==> src/rtl/conv_scan_controller_if.sv <==
// ---------------------------------------------------------------------------
// conv_scan_controller_if
// Bundles the pixel-source handshake, the result handshake and the frame
// status signals of conv_scan_controller.
//   master : the environment (pixel source, downstream sink, frame sequencer)
//   slave  : the controller itself
// Signals
//   start      master->slave  begin a frame (sampled only while idle)
//   in_valid   master->slave  pixel present at the source
//   in_ready   slave->master  controller takes a pixel this cycle
//   shift_en   slave->master  pixel accepted this cycle; advances line buffers
//   row, col   slave->master  position of the next pixel to accept
//   out_valid  slave->master  window result valid to the sink
//   out_ready  master->slave  sink accepts the result
//   out_cnt    slave->master  results handed over this frame
//   busy       slave->master  controller not idle
//   done       slave->master  one-cycle end-of-frame pulse
// ---------------------------------------------------------------------------
interface conv_scan_controller_if #(
    parameter int CW = 16
);
    logic          start;
    logic          in_valid;
    logic          in_ready;
    logic          shift_en;
    logic [CW-1:0] row;
    logic [CW-1:0] col;
    logic          out_valid;
    logic          out_ready;
    logic [CW-1:0] out_cnt;
    logic          busy;
    logic          done;

    modport master (
        output start, in_valid, out_ready,
        input  in_ready, shift_en, row, col, out_valid, out_cnt, busy, done
    );

    modport slave (
        input  start, in_valid, out_ready,
        output in_ready, shift_en, row, col, out_valid, out_cnt, busy, done
    );
endinterface

==> src/rtl/conv_scan_controller.sv <==
// ---------------------------------------------------------------------------
// conv_scan_controller
// Sequences one raster-order frame through the streaming convolution
// datapath: accepts pixels, tracks row/column, pulses the line-buffer shift
// enable and raises a one-deep, backpressured result flag wherever a full
// KxK window has been assembled.
// Ports
//   clk   rising-edge clock
//   rst   asynchronous active-high reset
//   scan  conv_scan_controller_if.slave (handshakes, position, status)
// ---------------------------------------------------------------------------
module conv_scan_controller #(
    parameter int IMG_W = 32,
    parameter int IMG_H = 32,
    parameter int K     = 3,
    parameter int CW    = 16
) (
    input  logic                   clk,
    input  logic                   rst,
    conv_scan_controller_if.slave  scan
);

    typedef enum logic [1:0] {
        S_IDLE,
        S_STREAM,
        S_FLUSH,
        S_DONE
    } state_e;

    localparam logic [CW-1:0] LAST_COL = CW'(IMG_W - 1);
    localparam logic [CW-1:0] LAST_ROW = CW'(IMG_H - 1);

    state_e        state_q;
    logic [CW-1:0] row_q;
    logic [CW-1:0] col_q;
    logic [CW-1:0] out_cnt_q;
    logic          out_valid_q;
    logic          done_q;

    logic          in_ready;
    logic          accept;
    logic          handoff;
    logic          in_window;

    // The output slot is one deep: a new pixel may enter when the slot is
    // empty or is being emptied in the same cycle.
    assign in_ready = (state_q == S_STREAM) && (!out_valid_q || scan.out_ready);
    assign accept   = in_ready && scan.in_valid;
    assign handoff  = out_valid_q && scan.out_ready;

    // With a 1x1 kernel every position is a window; otherwise the position
    // must be at least K-1 into both dimensions.
    generate
        if (K == 1) begin : g_k1
            assign in_window = 1'b1;
        end else begin : g_kn
            localparam logic [CW-1:0] WIN_MIN = CW'(K - 1);
            assign in_window = (row_q >= WIN_MIN) && (col_q >= WIN_MIN);
        end
    endgenerate

    // NOTE: sequential state uses non-blocking assignments so every register
    // samples pre-edge values; later assignments in the block override earlier
    // defaults, which is how done_q gets its one-cycle pulse.
    always_ff @(posedge clk or posedge rst) begin
        if (rst) begin
            state_q     <= S_IDLE;
            row_q       <= '0;
            col_q       <= '0;
            out_cnt_q   <= '0;
            out_valid_q <= 1'b0;
            done_q      <= 1'b0;
        end else begin
            done_q <= 1'b0;

            if (handoff) begin
                out_cnt_q <= out_cnt_q + 1'b1;
            end

            // A new window result takes priority: if the old one is handed
            // over in the same cycle, the slot simply stays full.
            if (accept && in_window) begin
                out_valid_q <= 1'b1;
            end else if (handoff) begin
                out_valid_q <= 1'b0;
            end

            case (state_q)
                S_IDLE: begin
                    if (scan.start) begin
                        row_q     <= '0;
                        col_q     <= '0;
                        out_cnt_q <= '0;
                        state_q   <= S_STREAM;
                    end
                end
                S_STREAM: begin
                    if (accept) begin
                        if (col_q == LAST_COL) begin
                            col_q <= '0;
                            if (row_q == LAST_ROW) begin
                                row_q   <= '0;
                                state_q <= S_FLUSH;
                            end else begin
                                row_q <= row_q + 1'b1;
                            end
                        end else begin
                            col_q <= col_q + 1'b1;
                        end
                    end
                end
                S_FLUSH: begin
                    // Leave once the last result is gone or leaving now.
                    if (!out_valid_q || scan.out_ready) begin
                        state_q <= S_DONE;
                        done_q  <= 1'b1;
                    end
                end
                S_DONE: begin
                    state_q <= S_IDLE;
                end
                default: begin
                    state_q <= S_IDLE;
                end
            endcase
        end
    end

    assign scan.in_ready  = in_ready;
    assign scan.shift_en  = accept;
    assign scan.row       = row_q;
    assign scan.col       = col_q;
    assign scan.out_valid = out_valid_q;
    assign scan.out_cnt   = out_cnt_q;
    assign scan.busy      = (state_q != S_IDLE);
    assign scan.done      = done_q;

endmodule

==> src/flat_wrapper.sv <==
// flat-port wrapper written by rule: the top's interface ports become plain ports
module conv_scan_controller_flat 
#(
    parameter int IMG_W = 32,
    parameter int IMG_H = 32,
    parameter int K     = 3,
    parameter int CW    = 16
)
  (clk, rst, scan_start, scan_in_valid, scan_out_ready, scan_in_ready, scan_shift_en, scan_row, scan_col, scan_out_valid, scan_out_cnt, scan_busy, scan_done);
  conv_scan_controller_if #(.CW(CW)) scan_i ();
  input  logic clk;
  input  logic rst;
  input wire logic [$bits(scan_i.start)-1:0] scan_start;
  input wire logic [$bits(scan_i.in_valid)-1:0] scan_in_valid;
  input wire logic [$bits(scan_i.out_ready)-1:0] scan_out_ready;
  output wire logic [$bits(scan_i.in_ready)-1:0] scan_in_ready;
  output wire logic [$bits(scan_i.shift_en)-1:0] scan_shift_en;
  output wire logic [$bits(scan_i.row)-1:0] scan_row;
  output wire logic [$bits(scan_i.col)-1:0] scan_col;
  output wire logic [$bits(scan_i.out_valid)-1:0] scan_out_valid;
  output wire logic [$bits(scan_i.out_cnt)-1:0] scan_out_cnt;
  output wire logic [$bits(scan_i.busy)-1:0] scan_busy;
  output wire logic [$bits(scan_i.done)-1:0] scan_done;
  assign scan_i.start = scan_start;
  assign scan_i.in_valid = scan_in_valid;
  assign scan_i.out_ready = scan_out_ready;
  assign scan_in_ready = scan_i.in_ready;
  assign scan_shift_en = scan_i.shift_en;
  assign scan_row = scan_i.row;
  assign scan_col = scan_i.col;
  assign scan_out_valid = scan_i.out_valid;
  assign scan_out_cnt = scan_i.out_cnt;
  assign scan_busy = scan_i.busy;
  assign scan_done = scan_i.done;
  conv_scan_controller #(.IMG_W(IMG_W), .IMG_H(IMG_H), .K(K), .CW(CW)) u_core (.clk(clk), .rst(rst), .scan(scan_i));
endmodule
==> config.mk <==
export PLATFORM = ihp-sg13g2
export DESIGN_NAME = conv_scan_controller_flat
export DESIGN_NICKNAME = d
export VERILOG_FILES = /design/src/rtl/conv_scan_controller_if.sv /design/src/rtl/conv_scan_controller.sv /design/src/flat_wrapper.sv
export SDC_FILE = /design/constraint.sdc
export NUM_CORES = 1
export LEC_CHECK = 0
export BUFFER_PORTS_ARGS = -buffer_cell sg13g2_buf_2
export CAP_MARGIN = 15
export CORE_MARGIN = 20
export CORE_UTILIZATION = 40
export DETAILED_ROUTE_END_ITERATION = 10
export PLACE_DENSITY = 0.71
export SLEW_MARGIN = 15
export SYNTH_ARGS = -nofsm -noshare
export SYNTH_HDL_FRONTEND = slang
export SYNTH_SLANG_ARGS = --single-unit
==> constraint.sdc <==
create_clock -name clk -period 1.6 [get_ports clk]
set_clock_uncertainty 0.05 [all_clocks]
set_input_delay 0 -clock clk [delete_from_list [all_inputs] [get_ports clk]]
set_output_delay 0 -clock clk [all_outputs]
set_load 0.02 [all_outputs]
### Word-level counts from Yosys, hierarchy flattened

Index checks and enable logic that the tools add are counted.
W data, S select, Z words.

| cells by class | value |
|---|---|
| magnitude comparators | 2 |
| mux-type cells | 21 |
| $add $sub $neg | 3 |
| reduce and logical (&&, ||, !) cells | 14 |
| eq/ne operators | 10 |

Operator list:

| kind | number |
|---|---|
| $mux W16 | 9 |
| $pmux W16 S2 | 2 |
| $add A16 B1 Y16 const B | 3 |
| $eq A16 B5 Y1 const B | 2 |
| $ge A16 B2 Y1 const B | 2 |
| $mux W2 | 5 |
| $pmux W2 S4 | 1 |
| $ne A2 B2 Y1 const B | 3 |
| $reduce_bool A2 Y1 | 3 |
| $logic_and A1 B1 Y1 | 5 |
| $reduce_and A5 Y1 | 1 |
| $eq A2 B2 Y1 const B | 2 |
| $mux W1 | 4 |
| $ne A2 B1 Y1 const B | 2 |
| $reduce_and A4 Y1 | 1 |
| $reduce_and A3 Y1 | 1 |
| $eq A2 B1 Y1 const B | 1 |
| $logic_not A2 Y1 | 1 |
| $logic_not A1 Y1 | 1 |
| $logic_or A1 B1 Y1 | 1 |

| word-level totals | value |
|---|---|
| word-level logic and storage cells | 56 |
| input bits | 5 |
| bits in registers | 52 |
| output and inout port bits | 53 |

### Depth between registers and ports, before layout

Gate-level depths: netlist of the first run.

| depth | value |
|---|---|
| depth in word-level cells | 6 |
| gate-level depth with buffers | 9 |
| mapped depth without buffers | 6 |

### Least setup slack after synthesis of the first run

No wires, ideal clock.

| path | value |
|---|---|
| kind | register -> register |
| from | register u_core.col_q[2] (netlist: u_core.scan.col[2]) |
| to | register u_core.col_q[12] (netlist: u_core.scan.col[12]) |
| cell stages (with the launch flop) | 7 |
| path buffers | 1 |
| clock period less this slack | 1.333 ns |
| slack | 0.267 ns |
| library setup time | 0.125 ns |
| data arrival time | 1.158 ns |
| data required time | 1.425 ns |
| path through | dfrbpq_1 -> and4_1 -> nand4_1 -> buf_1 -> nor3_1 -> a21o_1 -> a21oi_1 |

| on the way | value |
|---|---|
| cells in the longest elaborated chain, start to end | 4 |
| elaborated cells on any way between the ends | 5 |
| classes of those cells | add/sub: 1; eq/ne: 1; mux: 3 |

RTL lines:

| item | line | source |
|---|---|---|
| from (decl) | conv_scan_controller.sv:35 | `logic [CW-1:0] col_q;` |
| from (signal assigned) | conv_scan_controller.sv:108 | `col_q <= col_q + 1'b1;` |
| $add A16 B1 Y16 / $eq A16 B5 Y1 (equally long branches) | conv_scan_controller.sv:108, conv_scan_controller.sv:99 |  |
| $mux W16 (*) | conv_scan_controller.sv:99 | `if (col_q == LAST_COL) begin` |
| $mux W16 (*) | conv_scan_controller.sv:98 | `if (accept) begin` |
| $pmux W16 S2 (*) | conv_scan_controller.sv:88 | `case (state_q)` |

Mark *: on every way between the ends. The rest lies on a longest branch, timed or not. The select of a mux whose other input is x is not followed.
A chain may end at the register's enable or synchronous reset.

### Worst setup path after layout of the first run

| path | value |
|---|---|
| from | register u_core.col_q[6] (netlist: u_core.scan.col[6]) |
| to | register u_core.row_q[2] (netlist: u_core.scan.row[2]) |

| on the way | value |
|---|---|
| cells in the longest elaborated chain, start to end | 3 |

RTL lines:

| item | line | source |
|---|---|---|
| $eq A16 B5 Y1 | conv_scan_controller.sv:99 |  |
| $ne A2 B2 Y1 (no source line) | n/a |  |
| $reduce_and A4 Y1 (no source line) | n/a |  |
| to (signal assigned) | conv_scan_controller.sv:105 | `row_q <= row_q + 1'b1;` |
| to (decl) | conv_scan_controller.sv:34 | `logic [CW-1:0] row_q;` |

No other way between the ends.

==> impl_metrics.ini, run 1 <==
[logic_synthesis]
synth_nets = 315
yosys.area.top_type = dfrbpq_1
synthDistinctLibCells = 28
synthMostInstantiatedCell = dfrbpq_1
synth.area.top_cells = dfrbpq_1, nor2_1, nand3_1
synth_ff_type = dfrbpq_1
avgSynthCellArea_sq_um = 16.3
netlist_instances = 310
ys_seq_area_share_pct = 50.3
syn-cell-area_sq_um = 5070
ys_top_cells_by_count = dfrbpq_1, nor2_1, nand3_1, inv_1, nand2_1
yosysWarnings = 1
ys_ff_latch = 52
yosysTopAreaCellShare_pct = 50.3

[detailed_routing]
first_iter_violations = 89
first_pass_iters = 4
wl_metal2_mm = 5.63
drt-wirelength-per-cell_microns = 26.1
viasPerCell = 6.17
metal4WireLength_microns = 148
routed_wl_mm = 10.3
metal3_length_mm = 4.53
drc = 0
vias = 2442
ant_nets = 0
top_layer = Metal5

[power_and_ir_drop]
switching_share_pct = 24.4
p_comb_share_pct = 18.4
intPower_mw = 2.47
powerDensity_nw_per_um2 = 560
clkPwrFrac_pct = 15.5
switchingPower_mw = 0.798
ir_drop_mv = 4.78
p_seq_share_pct = 66.1
p_leak_nw = 426

[worst_setup_path]
cpMostUsedCell = nand3_1
crit_path_end_kind = flop
crit_buf_inv = 2
critPathLaunchType = flop
required_ps = 1670
path_cells = nor4_2, nand3_1, a221oi_1, buf_1, buf_2, nand3_1, a21oi_1
cp_slowest_cell = dfrbpq_1
cp.arrival_ps = 1480
critical-path-top-delay-family = simple AND/OR/NAND/NOR gates
criticalPathCategory = reg -> reg
crit_path_max_incr_delay_ps = 240
crit_path_max_fanout = 8

[floorplanning]
start_util_pct = 41.2
die_y_microns = 153
core_sq_um = 12300
nWellTaps = 0
io_pins = 58
fp.dieW_microns = 153
num_rows = 29
dieArea_sq_um = 23300

[clocking]
clockRootBuffer = buf_4
clockBufferDepth = 2
cts_max_level = 3
cts_made_buffers = 9
cts_setup_buffers = 0
cts_tree = done
path_clk_slew_ps = 50
clkSinkCount = 52
insertion_delay_ps = 250

[outcome]
status = finished clean

[timing]
period_needed_ps = 1410
hold_viol = 0
fmaxAchievable_ghz = 0.708
fanout_violations = 0
drv_slew = 0
fin_tns_setup_ps = 0
finalCritPeriodShare_pct = 88.3
worst_pin_slew_ps = 336
slew_headroom_pct = 86.6
rsz0062_at_grt = false
setup_violations = 0

[layout]
final_area_sq_um = 5850
register_area_sq_um = 2550
antennaDiodeCount = 0
n_fill_cell = 747
area_growth_pct = 15.4
multi_input_area_sq_um = 2270
nNetsFinal = 399
drive_above_1_share_pct = 18.2

[place]
io_buffers = 57
placed_cell_area_sq_um = 5660
hpwl_mm = 8.09
globalplace.congestion = 0.520

[global_route]
track_usage_pct = 6.19
grt_pass1_vias = 2516
antenna_found_initial = 0
overflow = 0
grt_max_degree = 9
grt_pass1_wl_mm = 16.4

[run]
drv_cap = 0

[worst_hold_path]
hold_class = in -> async
[kinds of logic (layout without fill, tap and decap cells)]
kind of cell,count (synthesis),in the layout,share of synthesized area [%]
and+or+nand+nor,153,153,27.4
DFF,52,52,50.3
AOI/OAI and AO/OA,35,35,7.30
buffers and inverters,36,122,4.94
xor gates and xnor gates,29,29,8.31
muxes,5,5,1.79
[layout make-up]
cell class                      count  area share, %
Sequential cell                    52           43.6
Clock inverter                      4          0.372
Multi-Input combinational cell    222           38.8
Clock buffer                        9           2.23
Timing Repair Buffer               87           13.0
Inverter                           22           2.05
[timing repair]
item / CTS / global route
setup endpoints to repair: 0 / 3
gates resized for setup: 0 / 2
hold buffers: 2 / 0
endpoints found under the hold margin: 4 / 0
[registers in the layout, indices dropped and copies added, names as in the netlist]
| name | count |
|---|---|
| u_core.scan.out_cnt | 16 |
| u_core.scan.row | 16 |
| u_core.scan.done | 1 |
| u_core.scan.out_valid | 1 |
| u_core.state_q | 2 |
| u_core.scan.col | 16 |
[per-layer routing]
layer | up-vias | track usage [%]
Metal1 | 1271 | -
Metal2 | 1129 | 16.6
Metal3 | 40 | 9.11
Metal4 | 2 | 0
Metal5 | - | 0
[stage by stage]
| step | util [%] | cells | total power, mW | setup slack [ps] | hold slack (ps) |
|---|---|---|---|---|---|
| 2_1_floorplan | - | 310 | 2.52 | 267 | 86.3 |
| 3_3_place_gp | 46.0 | 381 | 2.77 | 224 | 186 |
| 3_5_place_dp | 46.0 | 381 | 2.80 | 169 | 193 |
| 4_1_cts | 47.5 | 396 | 3.30 | 152 | 83.6 |
| 5_1_grt | 47.5 | 396 | 3.42 | 30.0 | 89.1 |
| 6_report | 47.5 | 396 | 3.27 | 187 | 90.8 |
[path summary, 6_finish.rpt]
path,from,end,slack (ps),cells past startpoint
max in group asynchronous,rst,u_core.scan.row[13],960,4
hold reg to reg,u_core.scan.out_cnt[15],u_core.scan.out_cnt[15],300,2
hold / removal,rst,u_core.scan.col[5],90,2
min in group clk,scan_in_valid,u_core.state_q[0],100,4
setup reg to reg,u_core.scan.col[6],u_core.scan.row[2],190,7
setup / recovery,u_core.scan.col[6],u_core.scan.row[2],190,7
[power groups by stage]
stage / clock, mW / sequential (mW) / combinational (mW)
after floorplan: 0 / 2.27 / 0.250
after global placement: 0 / 2.18 / 0.591
after detailed placement: 0 / 2.19 / 0.611
after CTS: 0.520 / 2.16 / 0.617
after global routing: 0.565 / 2.19 / 0.667
final: 0.507 / 2.16 / 0.602
[placed cells by master, fill, tap and decap left out, types with 2 or more instances in the layout]
cell type      netlist  routed
buf_2                3      60
dfrbpq_1            52      52
nor2_1              46      46
nand3_1             28      28
inv_1               22      26
buf_1                9      25
nand2_1             18      18
xnor2_1             16      16
a21oi_1             14      14
xor2_1              13      13
nor4_1              12      12
and2_1              11      11
nand4_1             11      11
a21o_1              11      11
nor3_1               9       9
buf_4                1       9
o21ai_1              7       7
and4_1               5       5
mux2_1               5       5
and3_1               5       5
nand2b_1             3       3
nor4_2               2       2
a221oi_1             2       2
dlygate4sd3_1        0       2
[worst register-to-register path, stage by stage, from the launching register on]
cell and delay, ps:
dfrbpq_1 240, nor4_2 160, nand3_1 150, a221oi_1 220, buf_1 150, buf_2 130
nand3_1 110, a21oi_1 90
No activity file was read; power rests on OpenSTA's default activity.
==> inputs of run 2 (changes only) <==
Settings changed: REMOVE_ABC_BUFFERS set to 1.
==> run 2 against run 1 <==
Net effect: sequential share of layout area fell by 0.16 points; global-route usage down 0.19 points; critical path depth unchanged; die area is the same; power is 0.39% lower; count of clock-buffer cells in the layout unchanged; worst hold slack worse by 19 ps; largest power group unchanged.
==> impl_metrics.ini, run 2 (synthesis gave the netlist of run 1 again) <==
[clocking]
clkSinkCount = 52
clockBufferDepth = 2
cts_made_buffers = 9
cts_max_level = 3
cts_tree = done
clockRootBuffer = buf_4
insertion_delay_ps = 230
path_clk_slew_ps = 50

[global_route]
grt_pass1_vias = 2489
track_usage_pct = 6.01
grt_max_degree = 9
grt_pass1_wl_mm = 16.2
overflow = 0
antenna_found_initial = 0

[layout]
antennaDiodeCount = 0
nNetsFinal = 402
fin_util_pct = 47.7
drive_above_1_share_pct = 18.0
final_common_cell = buf_2
area_growth_pct = 15.8
final_cell_mix = buf_2, dfrbpq_1, nor2_1, nand3_1, buf_1

[worst_setup_path]
criticalPathCategory = reg -> reg
crit_path_max_fanout = 8
cp.arrival_ps = 1500
crit_path_end_kind = flop
required_ps = 1660
path_cells = nor4_2, nand3_1, a221oi_1, buf_2, buf_1, nand3_1, a21oi_1
crit_path_max_incr_delay_ps = 240
critical-path-top-delay-family = simple AND/OR/NAND/NOR gates
cp_slowest_cell = dfrbpq_1
crit_buf_inv = 2
cpMostUsedCell = nand3_1
critPathLaunchType = flop

[run]
drv_cap = 0

[power_and_ir_drop]
switchingPower_mw = 0.785
p_leak_nw = 425
switching_share_pct = 24.1
p_seq_share_pct = 66.6
p_comb_share_pct = 18.1
intPower_mw = 2.47
powerDensity_nw_per_um2 = 555
ir_drop_mv = 4.76
clkPwrFrac_pct = 15.3

[timing]
fin_tns_setup_ps = 0
slew_headroom_pct = 85.9
setup_violations = 0
setup_slack_ps = 160
period_needed_ps = 1440
fanout_violations = 0
drv_slew = 0
hold_viol = 0
rsz0062_at_grt = false
fmaxAchievable_ghz = 0.694
finalCritPeriodShare_pct = 90.0
worst_pin_slew_ps = 353

[floorplanning]
io_pins = 58
die_y_microns = 153
dieArea_sq_um = 23300
core_sq_um = 12300
num_rows = 29
fp.dieW_microns = 153
start_util_pct = 41.2
nWellTaps = 0

[place]
dp_slack_ps = 115
hpwl_mm = 7.97
globalplace.congestion = 0.516
io_buffers = 57

[detailed_routing]
routed_wl_mm = 10.2
drc = 0
first_iter_violations = 111
drt-wirelength-per-cell_microns = 25.5
first_pass_iters = 4
ant_nets = 0
vias = 2430
viasPerCell = 6.09

[worst_hold_path]
hold_class = in -> reg

[outcome]
status = finished clean
[run 2: cell types whose count changed in the layout (fill, tap and decap cells not counted)]
cell   delta
buf_1     +3
[run 2: final timing paths]
path | startpoint | end | slack (ps) | cells after the start
setup reg to reg | u_core.scan.col[9] | u_core.scan.row[9] | 160 | 7
hold / removal | scan_in_valid | u_core.state_q[0] | 70 | 4
max in group asynchronous | rst | u_core.scan.row[12] | 1050 | 4
setup / recovery | u_core.scan.col[9] | u_core.scan.row[9] | 160 | 7
min in group asynchronous | rst | u_core.scan.col[6] | 110 | 3
hold reg to reg | u_core.scan.out_cnt[15] | u_core.scan.out_cnt[15] | 290 | 2
[run 2: through the flow]
| step | power, mW | area (sq um) | std cells | hold WS (ps) |
|---|---|---|---|---|
| global route | 3.40 | 5870 | 399 | 66.7 |
| global placement | 2.77 | 5680 | 384 | 191 |
| CTS | 3.29 | 5870 | 399 | 63.8 |
| floorplan | 2.51 | 4940 | 296 | 86.7 |
| detailed placement | 2.79 | 5680 | 384 | 191 |
| finish | 3.26 | 5870 | 399 | 71.9 |
[run 2: worst register-to-register path, delay by kind of cell (launching register included)]
family / cells / stage delay, ps
AO/OA/AOI/OAI: 2 / 270
flip-flops: 1 / 240
buffers and inverters: 2 / 330
AND/OR/NAND/NOR: 3 / 430
[run 2: area by class of cell]
type	instances	area [sq um]
Clock buffer	9	131
Clock inverter	4	21.8
Fill cell	744	6440
Inverter	22	120
Multi-Input combinational cell	222	2270
Sequential cell	52	2550
Timing Repair Buffer	90	780
[run 2: power groups by stage]
stage               sequential (mW)  combinational (mW)  clock (mW)
floorplan                      2.27               0.247           0
global placement               2.18               0.586           0
detailed placement             2.19               0.600           0
CTS                            2.17               0.607       0.515
global route                   2.19               0.653       0.564
finish                         2.17               0.591       0.497
[run 2: timing repair]
item	in CTS	in global routing
setup buffers	0	0
hold buffers	2	0
hold endpoints to repair	4	0
endpoints found under the setup margin	0	6
resized for setup	0	2
[run 2: metal layers]
metal / global-route usage (%) / routed length [microns]
Metal2: 15.6 / 5440
Metal4: 0 / 221
Metal5: 0 / 0
Metal3: 9.23 / 4530
==> inputs of run 3 (changes only) <==
Settings changed: CORE_UTILIZATION 40 to 30, PLACE_DENSITY 0.71 to 0.59, SKIP_CTS_REPAIR_TIMING set to 1.
==> run 3 against run 2 <==
Net effect: global-route usage shrank 0.87 points; first-iteration DRC count grew 9.0%; die area grew 24%; flip-flop and latch count is the same; register-to-register slack lost 20 ps; design area grew 1.1%; count of clock-buffer cells in the layout is the same; critical path depth shrank 1; combinational power grew 2%; highest routed layer unchanged.
==> impl_metrics.ini, run 3 (synthesis gave the netlist of run 1 again) <==
[place]
hpwl_mm = 8.38
dp_slack_ps = 78.4
place_inst = 390
placed_cell_area_sq_um = 5720
globalplace.congestion = 0.483
io_buffers = 57

[worst_setup_path]
path_cells = nor4_2, nand3_1, buf_1, nor3_1, nand4_1, mux2_1
required_ps = 1670
crit_buf_inv = 1
crit_path_max_incr_delay_ps = 250
cp.arrival_ps = 1540
critPathLaunchType = flop
crit_path_end_kind = flop
critical-path-top-delay-family = simple AND/OR/NAND/NOR gates
crit_path_max_fanout = 5
cp_slowest_cell = nor3_1
criticalPathCategory = reg -> reg

[global_route]
overflow = 0
grt_max_degree = 9
antenna_found_initial = 0
track_usage_pct = 5.14
grt_pass1_vias = 2567
grt_pass1_wl_mm = 16.7

[clocking]
clkSinkCount = 52
cts_tree = done
path_clk_slew_ps = 50
cts_made_buffers = 9
insertion_delay_ps = 240
cts_max_level = 3
clockBufferDepth = 2
clockRootBuffer = buf_4

[timing]
period_needed_ps = 1460
rsz0062_at_grt = false
worst_pin_slew_ps = 383
setup_slack_ps = 138
slew_headroom_pct = 84.7
hold_viol = 0
drv_slew = 0
fmaxAchievable_ghz = 0.684
whs_ps = 93.1
setup_violations = 0
fanout_violations = 0
finalCritPeriodShare_pct = 91.3

[detailed_routing]
routed_wl_mm = 10.8
drt-wirelength-per-cell_microns = 26.6
metal3_length_mm = 4.92
ant_nets = 0
first_iter_violations = 121
wl_metal2_mm = 5.73
first_pass_iters = 4
vias = 2454
viasPerCell = 6.04
drc = 0
metal4WireLength_microns = 127

[worst_hold_path]
hold_class = in -> reg

[layout]
antennaDiodeCount = 0
final_common_cell = buf_2
final_cell_mix = buf_2, dfrbpq_1, nor2_1, buf_1, nand3_1
n_fill_cell = 1081
final_cells = 406
final_area_sq_um = 5930
nNetsFinal = 409
fin_util_pct = 36.7
drive_above_1_share_pct = 17.5
area_growth_pct = 17.1

[power_and_ir_drop]
ir_drop_mv = 8.02
p_leak_nw = 653
switchingPower_mw = 0.793
powerDensity_nw_per_um2 = 551
switching_share_pct = 24.2
clkPwrFrac_pct = 15.5
p_comb_share_pct = 18.4
intPower_mw = 2.48
p_seq_share_pct = 66.1

[floorplanning]
nWellTaps = 0
dieArea_sq_um = 28900
fp.dieW_microns = 170
die_y_microns = 170
start_util_pct = 31.3
core_sq_um = 16200
io_pins = 58
num_rows = 33

[outcome]
status = finished clean

[run]
drv_cap = 0
[run 3: worst register-to-register path, stage by stage, from the launching register on]
cell and delay [ps]:
dfrbpq_1 220, nor4_2 170, nand3_1 160, buf_1 120
nor3_1 250, nand4_1 210, mux2_1 170
[run 3: area by class of cell]
class	instances	area, sq um	area share, %
clock buffers	9	131	2.20
inverters	22	120	2.02
clock inverters	4	21.8	0.367
repair buffers	97	844	14.2
multi-input cells	222	2270	38.3
flip-flops and latches	52	2550	42.9
[run 3: worst paths after layout]
check,slack [ps],to,start,cells past startpoint
worst min register to register,290,u_core.scan.out_cnt[15],u_core.scan.out_cnt[15],2
worst min-delay path,90,u_core.state_q[0],scan_in_valid,4
max in group asynchronous,670,u_core.scan.row[12],rst,5
min in group asynchronous,340,u_core.scan.out_cnt[8],rst,3
worst max register to register,140,u_core.scan.row[13],u_core.scan.col[7],6
worst max-delay path,140,u_core.scan.row[13],u_core.scan.col[7],6
[run 3: power groups by stage]
stage	combinational, mW	clock, mW	sequential, mW
finish	0.603	0.506	2.16
detailed placement	0.612	0	2.19
global placement	0.604	0	2.18
global route	0.667	0.575	2.18
floorplan	0.247	0	2.27
CTS	0.615	0.528	2.16
[run 3: metal layers]
layer,up-vias,share of wire [%],GRT usage [%]
Metal1,1295,-,-
Metal5,-,0,0
Metal2,1133,53,12.9
Metal3,26,46,8.22
Metal4,0,1.2,0
[run 3: per-stage QoR]
step	power, mW	TNS, ps
after detailed placement	2.80	0
final	3.27	0
after CTS	3.31	0
after global placement	2.79	0
after global routing	3.43	0
after floorplan	2.51	-3190
